File: src/rtl/uart_tx_ctrl.sv
// uart_tx_ctrl: FIFO-buffered UART transmit framer paced by the baud-rate bit tick
module uart_tx_ctrl #(
   parameter int FIFO_DEPTH = 8
) (
   input  logic       pclk,
   input  logic       prst,
   input  logic       tx_en,
   input  logic       par_en,
   input  logic       par_odd,
   input  logic       stop2,
   input  logic       brg_tx_shift,
   input  logic       tx_wr,
   input  logic [7:0] tx_wdata,
   input  logic       tx_ovf_clr,
   output logic       uart_txd,
   output logic       tx_full,
   output logic       tx_empty,
   output logic       tx_busy,
   output logic       tx_done,
   output logic       tx_ovf
);
   localparam int AW = $clog2(FIFO_DEPTH);

   typedef enum logic [2:0] {IDLE, START, DATA, PARITY, STOP1, STOP2} state_t;

   state_t      state, state_nxt;
   logic [7:0]  mem [FIFO_DEPTH];
   logic [AW:0] wptr, rptr;
   logic [7:0]  shift, shift_nxt, head;
   logic [2:0]  bidx;
   logic        par_bit, push, pop, done_nxt, txd_nxt;

   assign tx_empty = wptr == rptr;
   assign tx_full  = (wptr[AW] != rptr[AW]) && (wptr[AW-1:0] == rptr[AW-1:0]);
   assign tx_busy  = state != IDLE;
   assign push     = tx_wr && !tx_full;
   assign head     = mem[rptr[AW-1:0]];

   // FIFO storage, written only when the push is accepted
   always_ff @(posedge pclk)
      if (push) mem[wptr[AW-1:0]] <= tx_wdata;

   // FIFO pointers; the extra MSB tells full from empty
   always_ff @(posedge pclk)
      if (prst) begin
         wptr <= '0;
         rptr <= '0;
      end else begin
         if (push) wptr <= wptr + 1'b1;
         if (pop) rptr <= rptr + 1'b1;
      end

   // Sticky overflow flag; a dropped write beats a simultaneous clear
   always_ff @(posedge pclk)
      if (prst) tx_ovf <= 1'b0;
      else if (tx_wr && tx_full) tx_ovf <= 1'b1;
      else if (tx_ovf_clr) tx_ovf <= 1'b0;

   // Next-state, pop and next line value; frame end may chain straight into START
   always_comb begin
      state_nxt = state;
      shift_nxt = shift;
      pop       = 1'b0;
      done_nxt  = 1'b0;
      if (!tx_en) state_nxt = IDLE;
      else if (brg_tx_shift)
         case (state)
            IDLE:   if (!tx_empty) begin
                       pop       = 1'b1;
                       state_nxt = START;
                    end
            START:  state_nxt = DATA;
            DATA:   begin
                       shift_nxt = shift >> 1;
                       if (bidx == 3'd7) state_nxt = par_en ? PARITY : STOP1;
                    end
            PARITY: state_nxt = STOP1;
            STOP1:  if (stop2) state_nxt = STOP2;
                    else done_nxt = 1'b1;
            STOP2:  done_nxt = 1'b1;
            default: state_nxt = IDLE;
         endcase
      if (done_nxt) begin
         pop       = !tx_empty;
         state_nxt = tx_empty ? IDLE : START;
      end
      if (pop) shift_nxt = head;
      txd_nxt = state_nxt == START  ? 1'b0 :
                state_nxt == DATA   ? shift_nxt[0] :
                state_nxt == PARITY ? par_bit : 1'b1;
   end

   // Frame state, registered line, done pulse, shifter, bit index and parity
   always_ff @(posedge pclk)
      if (prst) begin
         state    <= IDLE;
         uart_txd <= 1'b1;
         tx_done  <= 1'b0;
         shift    <= '0;
         bidx     <= '0;
         par_bit  <= 1'b0;
      end else begin
         state    <= state_nxt;
         uart_txd <= txd_nxt;
         tx_done  <= done_nxt;
         shift    <= shift_nxt;
         bidx     <= state == DATA ? bidx + {2'b00, brg_tx_shift} : 3'd0;
         if (pop) par_bit <= ^head ^ par_odd;
      end
endmodule
File: config.mk
export PLATFORM = asap7
export DESIGN_NAME = uart_tx_ctrl
export DESIGN_NICKNAME = d
export VERILOG_FILES = /design/src/rtl/uart_tx_ctrl.sv
export SDC_FILE = /design/constraint.sdc
export NUM_CORES = 1
export LEC_CHECK = 0
export BUFFER_PORTS_ARGS = -buffer_cell BUFx3_ASAP7_75t_R
export CORE_MARGIN = 0.5
export CORE_UTILIZATION = 35
export CORNER = TC
export DETAILED_ROUTE_END_ITERATION = 16
export PLACE_DENSITY = 0.53
export SYNTH_ARGS = -nofsm -noshare
export SYNTH_HDL_FRONTEND = slang
export SYNTH_SLANG_ARGS = --single-unit
File: constraint.sdc
# times in ps, capacitances in fF
create_clock -name pclk -period 510 [get_ports pclk]
set_clock_uncertainty 15 [all_clocks]
set_input_delay 76.5 -clock pclk [delete_from_list [all_inputs] [get_ports pclk]]
set_output_delay 76.5 -clock pclk [all_outputs]
set_load 3 [all_outputs]
==> results of run 1 <==
-- power by group --
group          switching, uW  internal, uW
logic                   60.3          90.9
registers               28.5           270
clock network           65.5          37.8
total                    154           398
-- cell usage after synthesis, drive strengths merged (3+ instances only) --
library cell  number
AND2              17
AND3              10
AO21              10
AO211              5
AOI21              3
BUF               34
DFFHQN            93
INV               49
NAND2            101
NOR2               6
NOR3               7
OA21              76
OA211             34
OAI21              6
OR2                6
OR3               34
OR4                3
XNOR2              8
XOR2               7
-- stage by stage --
| step | hold slack, ps | util |
|---|---|---|
| after CTS | 13.4 | 0.374 |
| final | 15.6 | 0.374 |
| after floorplan | 48.1 | - |
| after detailed placement | 50.2 | 0.369 |
| after global placement | 50.4 | 0.369 |
| after global routing | 11.0 | 0.374 |
-- flip-flops by register name (all words and copies together), names as in the netlist, named ones only --
| signal | cells |
|---|---|
| par_bit | 1 |
| uart_txd | 1 |
| wptr | 4 |
| shift | 8 |
| mem | 64 |
| state | 3 |
| rptr | 4 |
| bidx | 3 |
| tx_done | 1 |
| tx_ovf | 1 |
-- routing by layer --
layer / wire [um] / vias up / share of wire
M5: 23 / 0 / 0.019
M7: 0 / - / 0
M3: 586 / 106 / 0.48
M1: - / 1747 / -
M6: 0 / 0 / 0
M2: 554 / 2346 / 0.46
M4: 48 / 24 / 0.040
-- kinds of logic after synthesis --
| group | after synthesis |
|---|---|
| compound gates | 144 |
| xor+xnor | 15 |
| buf+inv | 83 |
| flops | 93 |
| simple gates | 187 |
-- layout make-up --
type                       count  area (um^2)
clock buffer                  12         1.14
fill                         918          120
inverter                      49         2.16
multi-input combinational    346         35.7
sequential                    93         27.1
tap                          102         2.97
timing repair buffer          27         2.42
-- path summary, 6_finish.rpt --
| kind | startpoint | to | slack (ps) |
|---|---|---|---|
| setup / recovery | register | par_bit$_SDFFE_PP0P_ | 75 |
| hold / removal | tx_en | state[1]$_SDFF_PP0_ | 16 |
| setup reg to reg | register | par_bit$_SDFFE_PP0P_ | 75 |
| hold reg to reg | mem[1][3]$_DFFE_PP_ | mem[1][3]$_DFFE_PP_ | 50 |
-- critical path, cell delays in order, from the launching register on --
cell      delay [ps]
DFFHQNx2         110
BUFx6f            48
NAND2x1           13
OA211x2           42
OR3x1             32
AO211x2           26
OA211x2           43
OA21x2            27
OR4x1             39
NAND3x1           17
==> flow_summary.yaml, run 1 <==
yosys:
  ys_ff_latch: 93
  synth_top_area_frac: 0.398
  synthAdderAreaFrac: 0
  synth_comb_area_leader: "simple AND/OR/NAND/NOR gates"
  syn_avg_cell_area_um2: 0.130
  synth_ff_type: "DFFHQNx1"
  synth-compound-area-share: 0.240
  ys_types: 33
  synth_warnings: 1
  synth.area.top_cells: "DFFHQNx1, NAND2x1, OA21x2, OA211x2, OR3x1"
  synth_top_area_cell: "DFFHQNx1"
  async_flop_share: 0
  yosys.area_share.simple: 0.250
  synth_area_um2: 68.1
  synthXorXnorAreaFrac: 0.0353
  synthCells: 522
  synthesis.nets: 539
  synth_seq_area_share: 0.398
detailed_routing:
  dr_total_vias: 4223
  ant_nets: 0
  drtPass1Iterations: 4
  viasPerCell: 6.71
  drc: 0
  routed_wl_mm: 1.21
  drt-initial-drc-count: 69
  wire_per_inst_um: 1.93
clock_tree:
  h-tree-depth: 3
  cts-buffers-inserted: 9
  clk_latency_ps: 65
  ctsRootBufferMaster: "BUFx4"
  cts_hold_buf: 0
  cts_buffer_depth: 2
  cts_setup_buffers: 0
  tritoncts: "done"
  cts-resized-gates: 0
  cts_sinks: 93
  cts.clk_slew.worst_paths_ps: 25
layout:
  fin_nets: 543
  num_antenna_cells: 0
  final_common_cell: "NAND2x1"
  fin_cells: 629
  final_cell_area_um2: 71.6
  area_delta_synth_final_pct: 5.14
  layout_common_cells: "NAND2x1, DFFHQNx1, OA21x2"
  drive_gt1_frac: 0.372
place:
  dp_cells: 617
  gp_congestion: 0.520
  dpl_cell_area_um2: 70.4
  detailedPlacementHpwl_um: 821
  portBuffers: 22
  dp_worst_setup_slack_ps: 79.6
worst_setup_path:
  rr_worst_depth: 9
  end_kind: "register"
  crit_fanout: 29
  critPathKind: "reg -> reg"
  cp_data_required_time_ps: 546
  startpoint_type: "register"
  cp_data_arrival_time_ps: 471
floorplanning:
  pin_count: 23
  num_rows: 51
  die_width_um: 14.9
  start_util: 0.356
  die_y_um: 14.9
  die-area_um2: 223
  core-area_um2: 191
run_status:
  status: "complete, no violations"
worst_hold_path:
  hold_depth: 2
  hold_path.class: "in -> reg"
timing:
  fin_crit_sh: 0.853
  rsz0062_at_grt: "no"
  relSlewSlack: 0.472
  min_period_ps: 435
  setup_tns_ps: 0
  worst_slew_pin_slew_ps: 169
  setup_violations: 0
  final_max_slew_viol_count: 0
  timing.fmax_mhz: 2300
  hold_violations: 0
  worst_slack_ps: 74.8
global_routing:
  grt_pass1_wl_mm: 1.94
  grt_overflow_total: 0
  grt_pass1_vias: 3909
  grt_max_degree: 30
  track_usage: 0.0689
  grt_busiest_layer: "M2"
  gr-usage-m2: 0.164
  grt_use_m3: 0.134
  grt_util_m4: 0.0172
pwr:
  cellPowerDensity_nw_per_um2: 7720
  power.leakage_uw: 0.0610
  power.total_uw: 553
  ir_drop_v: 0.00159
flow_run:
  cap_violations: 0
No activity file was read; power rests on OpenSTA's default activity.
==> run 2, diff against run 1 <==
--- a/config.mk
+++ b/config.mk
@@ -7,10 +7,11 @@
 export LEC_CHECK = 0
 export BUFFER_PORTS_ARGS = -buffer_cell BUFx3_ASAP7_75t_R
 export CORE_MARGIN = 0.5
-export CORE_UTILIZATION = 35
+export CORE_UTILIZATION = 40
 export CORNER = TC
 export DETAILED_ROUTE_END_ITERATION = 16
-export PLACE_DENSITY = 0.53
+export PLACE_DENSITY = 0.58
+export RECOVER_POWER = 100
 export SYNTH_ARGS = -nofsm -noshare
 export SYNTH_HDL_FRONTEND = slang
 export SYNTH_SLANG_ARGS = --single-unit
==> run 2 against run 1 <==
Against the previous run: sequential power is essentially flat; critical path depth unchanged; first-iteration DRC count up 68%; maximum frequency increased by 0.29%; non-clock buffer count stayed put; cell area increased by 0.20%; highest routed layer unchanged; clock-buffer cell count up 1; sequential cell count unchanged; utilization up 5.2 points.
==> flow_summary.yaml, run 2 (synthesis gave the netlist of run 1 again) <==
clock_tree:
  cts_setup_buffers: 0
  cts_hold_buf: 0
  cts-resized-gates: 0
  cts_sinks: 93
  ctsRootBufferMaster: "BUFx4"
  tritoncts: "done"
  cts_buffer_depth: 2
  h-tree-depth: 3
  clk_latency_ps: 66
  cts-buffers-inserted: 9
  cts.clk_slew.worst_paths_ps: 28
layout:
  layout_common_cells: "NAND2x1, DFFHQNx1, OA21x2"
  area_delta_synth_final_pct: 5.36
  drive_gt1_frac: 0.373
  num_antenna_cells: 0
  largest_register_ffs: 64
  final_common_cell: "NAND2x1"
  fill_cells: 813
  fin_nets: 543
detailed_routing:
  m2_length_um: 533
  top_layer: "M5"
  wire_per_inst_um: 1.91
  viasPerCell: 6.85
  drc: 0
  routed_wl_mm: 1.20
  ant_nets: 0
  drtPass1Iterations: 4
  dr_wl_m3_um: 581
  drt-initial-drc-count: 116
  wl_m4_um: 56
  dr_total_vias: 4297
floorplanning:
  die_width_um: 14.0
  core-area_um2: 168
  pin_count: 23
  num_rows: 48
  start_util: 0.405
  die-area_um2: 197
  die_y_um: 14.0
pwr:
  p_sw_frac: 0.283
  power.switching_uw: 162
  p_int_uw: 410
  ir_drop_v: 0.00172
  p_seq_frac: 0.519
  combPwrFrac: 0.266
  power.leakage_uw: 0.0610
  cellPowerDensity_nw_per_um2: 7980
  clockPowerShare: 0.215
global_routing:
  grt_max_degree: 30
  grt_overflow_total: 0
  grt_pass1_wl_mm: 1.93
  track_usage: 0.0782
  grt_pass1_vias: 3937
worst_setup_path:
  startpoint_type: "register"
  cp_slowest_stage_delay_ps: 103
  crit_chain: "BUFx6f > NAND2x1 > OA211x2 > OR3x1 > AO211x2 > OA211x2 > OA21x2 > OR4x1 > NAND3x1"
  critPathKind: "reg -> reg"
  worst-r2r-setup-slack_ps: 76
  end_kind: "register"
  cp_slowest_cell: "DFFHQNx1"
  cpMostUsedCell: "OA211x2"
  cp_num_buf_inv: 1
  crit_fanout: 29
  cp_data_arrival_time_ps: 472
  cp_data_required_time_ps: 548
  cp_top_family: "compound AO/OA/AOI/OAI gates"
timing:
  relSlewSlack: 0.489
  rsz0062_at_grt: "no"
  fin_crit_sh: 0.851
  hold_violations: 0
  min_period_ps: 434
  timing.hold.ws_ps: 13.3
  setup_tns_ps: 0
  final_max_slew_viol_count: 0
  timing.fmax_mhz: 2300
  setup_violations: 0
  worst_slew_pin_slew_ps: 164
worst_hold_path:
  hp-start: "tx_en"
  hold_path.class: "in -> reg"
place:
  gp_congestion: 0.573
  portBuffers: 22
  detailedPlacementHpwl_um: 797
flow_run:
  cap_violations: 0
run_status:
  status: "complete, no violations"
run 2: cell count changes in the layout (fill, tap and decap cells not counted), sizes merged:
cell | before | now
INV | 49 | 52
BUF | 39 | 40
run 2: final cells by class:
class / count / area (um^2) / share of cell area
Clock buffer: 13 / 1.39 / 0.0193
Clock inverter: 3 / 0.219 / 0.00305
Inverter: 49 / 2.14 / 0.0299
Multi-Input combinational cell: 346 / 35.7 / 0.498
Sequential cell: 93 / 27.1 / 0.378
Tap cell: 96 / 2.80 / 0.0390
Timing Repair Buffer: 27 / 2.30 / 0.0321
run 2: worst paths after layout:
path,endpoint,depth (start not counted)
worst max register to register,par_bit$_SDFFE_PP0P_,9
worst min-delay path,state[1]$_SDFF_PP0_,2
worst max-delay path,par_bit$_SDFFE_PP0P_,9
worst min register to register,shift[7]$_SDFFE_PP0P_,2
run 2: power groups by stage:
stage                     Clock [uW]  Combinational, uW  Sequential, uW
final                            123                152             297
after global routing             131                160             299
after CTS                        124                153             297
after detailed placement           0                152             306
after global placement             0                151             306
after floorplan                    0                141             302
run 2: metrics by stage:
stage	std cells	setup WS [ps]	power [uW]	instance area, um^2	utilization
final	627	76.1	572	71.7	0.427
after global routing	627	64.8	590	71.7	0.427
after CTS	627	97.3	575	71.9	0.428
after detailed placement	611	99.9	458	70.2	0.418
after global placement	611	103	457	70.2	0.418
after floorplan	522	141	443	68.1	-
run 2: per-layer routing:
metal | global-route usage | vias to the layer above
M1 | - | 1751
M2 | 0.186 | 2380
M3 | 0.155 | 139
M4 | 0.0170 | 27
M5 | 0.0228 | 0
M6 | 0 | 0
M7 | 0 | -
==> run 3, diff against run 2 <==
--- a/config.mk
+++ b/config.mk
@@ -7,10 +7,9 @@
 export LEC_CHECK = 0
 export BUFFER_PORTS_ARGS = -buffer_cell BUFx3_ASAP7_75t_R
 export CORE_MARGIN = 0.5
-export CORE_UTILIZATION = 40
+export CORE_UTILIZATION = 45
 export CORNER = TC
 export DETAILED_ROUTE_END_ITERATION = 16
-export PLACE_DENSITY = 0.58
 export RECOVER_POWER = 100
 export SYNTH_ARGS = -nofsm -noshare
 export SYNTH_HDL_FRONTEND = slang
==> run 3 against run 2 <==
Against the previous run: largest power group unchanged; combinational power barely moved; die area fell by 10%; critical path type unchanged; register-to-register slack got worse by 13 ps; critical endpoint unchanged; clock power rose by 11%.
==> flow_summary.yaml, run 3 (synthesis gave the netlist of run 1 again) <==
floorplanning:
  die_width_um: 13.3
  die_y_um: 13.3
  die-area_um2: 177
  num_rows: 45
  pin_count: 23
  start_util: 0.457
  core-area_um2: 149
clock_tree:
  cts_setup_buffers: 0
  cts_buffer_depth: 2
  tritoncts: "done"
  cts_sinks: 93
  ctsRootBufferMaster: "BUFx4"
  h-tree-depth: 3
  clk_latency_ps: 67
  cts.clk_slew.worst_paths_ps: 29
  cts-resized-gates: 0
  cts-buffers-inserted: 9
  cts_hold_buf: 0
timing:
  timing.fmax_mhz: 2240
  final_max_slew_viol_count: 0
  min_period_ps: 447
  setup_violations: 0
  fin_crit_sh: 0.876
  setup_tns_ps: 0
  rsz0062_at_grt: "no"
  relSlewSlack: 0.474
  hold_violations: 0
  worst_slew_pin_slew_ps: 168
place:
  gp_congestion: 0.551
  detailedPlacementHpwl_um: 820
  portBuffers: 22
worst_setup_path:
  startpoint_type: "register"
  cp_num_buf_inv: 2
  cp_slowest_cell: "DFFHQNx1"
  crit_chain: "BUFx6f > BUFx6f > NAND2x1 > OA211x2 > OR3x1 > NAND2x1 > XNOR2x2 > XOR2x2 > OR4x1 > NAND3x1"
  cp_slowest_stage_delay_ps: 108
  critPathKind: "reg -> reg"
  cp_data_arrival_time_ps: 483
  cp_data_required_time_ps: 547
  end_kind: "register"
  cp_top_family: "simple AND/OR/NAND/NOR gates"
  worst-r2r-setup-slack_ps: 63
  crit_fanout: 22
layout:
  layout_common_cells: "NAND2x1, DFFHQNx1, OA21x2"
  drive_gt1_frac: 0.373
  area_delta_synth_final_pct: 5.61
  final_common_cell: "NAND2x1"
  final_core_util: 0.483
  num_antenna_cells: 0
  largest_register_ffs: 64
  fin_nets: 543
flow_run:
  cap_violations: 0
pwr:
  ir_drop_v: 0.00215
  p_int_uw: 421
  clockPowerShare: 0.232
  p_seq_frac: 0.508
  cellPowerDensity_nw_per_um2: 8150
  p_sw_frac: 0.280
  power.leakage_uw: 0.0617
  combPwrFrac: 0.260
  power.switching_uw: 164
global_routing:
  grt_max_degree: 23
  track_usage: 0.0859
  grt_pass1_wl_mm: 1.91
  grt_pass1_vias: 3868
  grt_overflow_total: 0
detailed_routing:
  viasPerCell: 6.86
  drtPass1Iterations: 4
  routed_wl_mm: 1.19
  ant_nets: 0
  drt-initial-drc-count: 127
  wire_per_inst_um: 1.91
  dr_total_vias: 4258
  drc: 0
worst_hold_path:
  hp-start: "tx_en"
  hold_path.class: "in -> reg"
run_status:
  status: "complete, no violations"
## run 3: through the flow
| step | cell area (um^2) | hold slack, ps | std cells | power (uW) | worst slack, ps |
|---|---|---|---|---|---|
| CTS | 72.0 | 11.4 | 621 | 589 | 83.3 |
| detailed placement | 70.1 | 50.2 | 605 | 459 | 86.2 |
| global route | 71.9 | 9.75 | 621 | 604 | 48.8 |
| floorplan | 68.1 | 48.1 | 522 | 443 | 141 |
| finish | 71.9 | 13.3 | 621 | 585 | 63.4 |
| global placement | 70.1 | 50.2 | 605 | 458 | 91.7 |
## run 3: worst paths after layout
kind | to | depth (start not counted)
setup / recovery | par_bit$_SDFFE_PP0P_ | 10
hold / removal | state[1]$_SDFF_PP0_ | 2
setup reg to reg | par_bit$_SDFFE_PP0P_ | 10
hold reg to reg | mem[4][3]$_DFFE_PP_ | 2
## run 3: worst reg2reg max path: cells and delay by family, from the launching register on
kind / cells / stage delay, ps
simple gates: 5 / 121
compound gates: 1 / 38
flops: 1 / 108
xor+xnor: 2 / 68
buf+inv: 2 / 83
## run 3: power by group through the flow
stage,sequential [uW],combinational (uW),clock (uW)
after detailed placement,306,152,0
after CTS,298,153,138
final,297,152,136
after global placement,307,151,0
after floorplan,302,141,0
after global routing,300,160,145
## run 3: cell type report
cell class / count / area [um^2]
inverters: 49 / 2.14
flip-flops and latches: 93 / 27.1
well taps: 90 / 2.62
multi-input cells: 346 / 35.7
clock buffers: 12 / 1.55
repair buffers: 27 / 2.36
clock inverters: 4 / 0.350
fillers: 780 / 77.1
## run 3: routing by layer
metal | up-vias | wire (um) | track usage
M7 | - | 0 | 0
M6 | 0 | 0 | 0
M5 | 0 | 17 | 0.0204
M4 | 23 | 62 | 0.0249
M3 | 148 | 554 | 0.160
M2 | 2336 | 556 | 0.216
M1 | 1751 | - | -
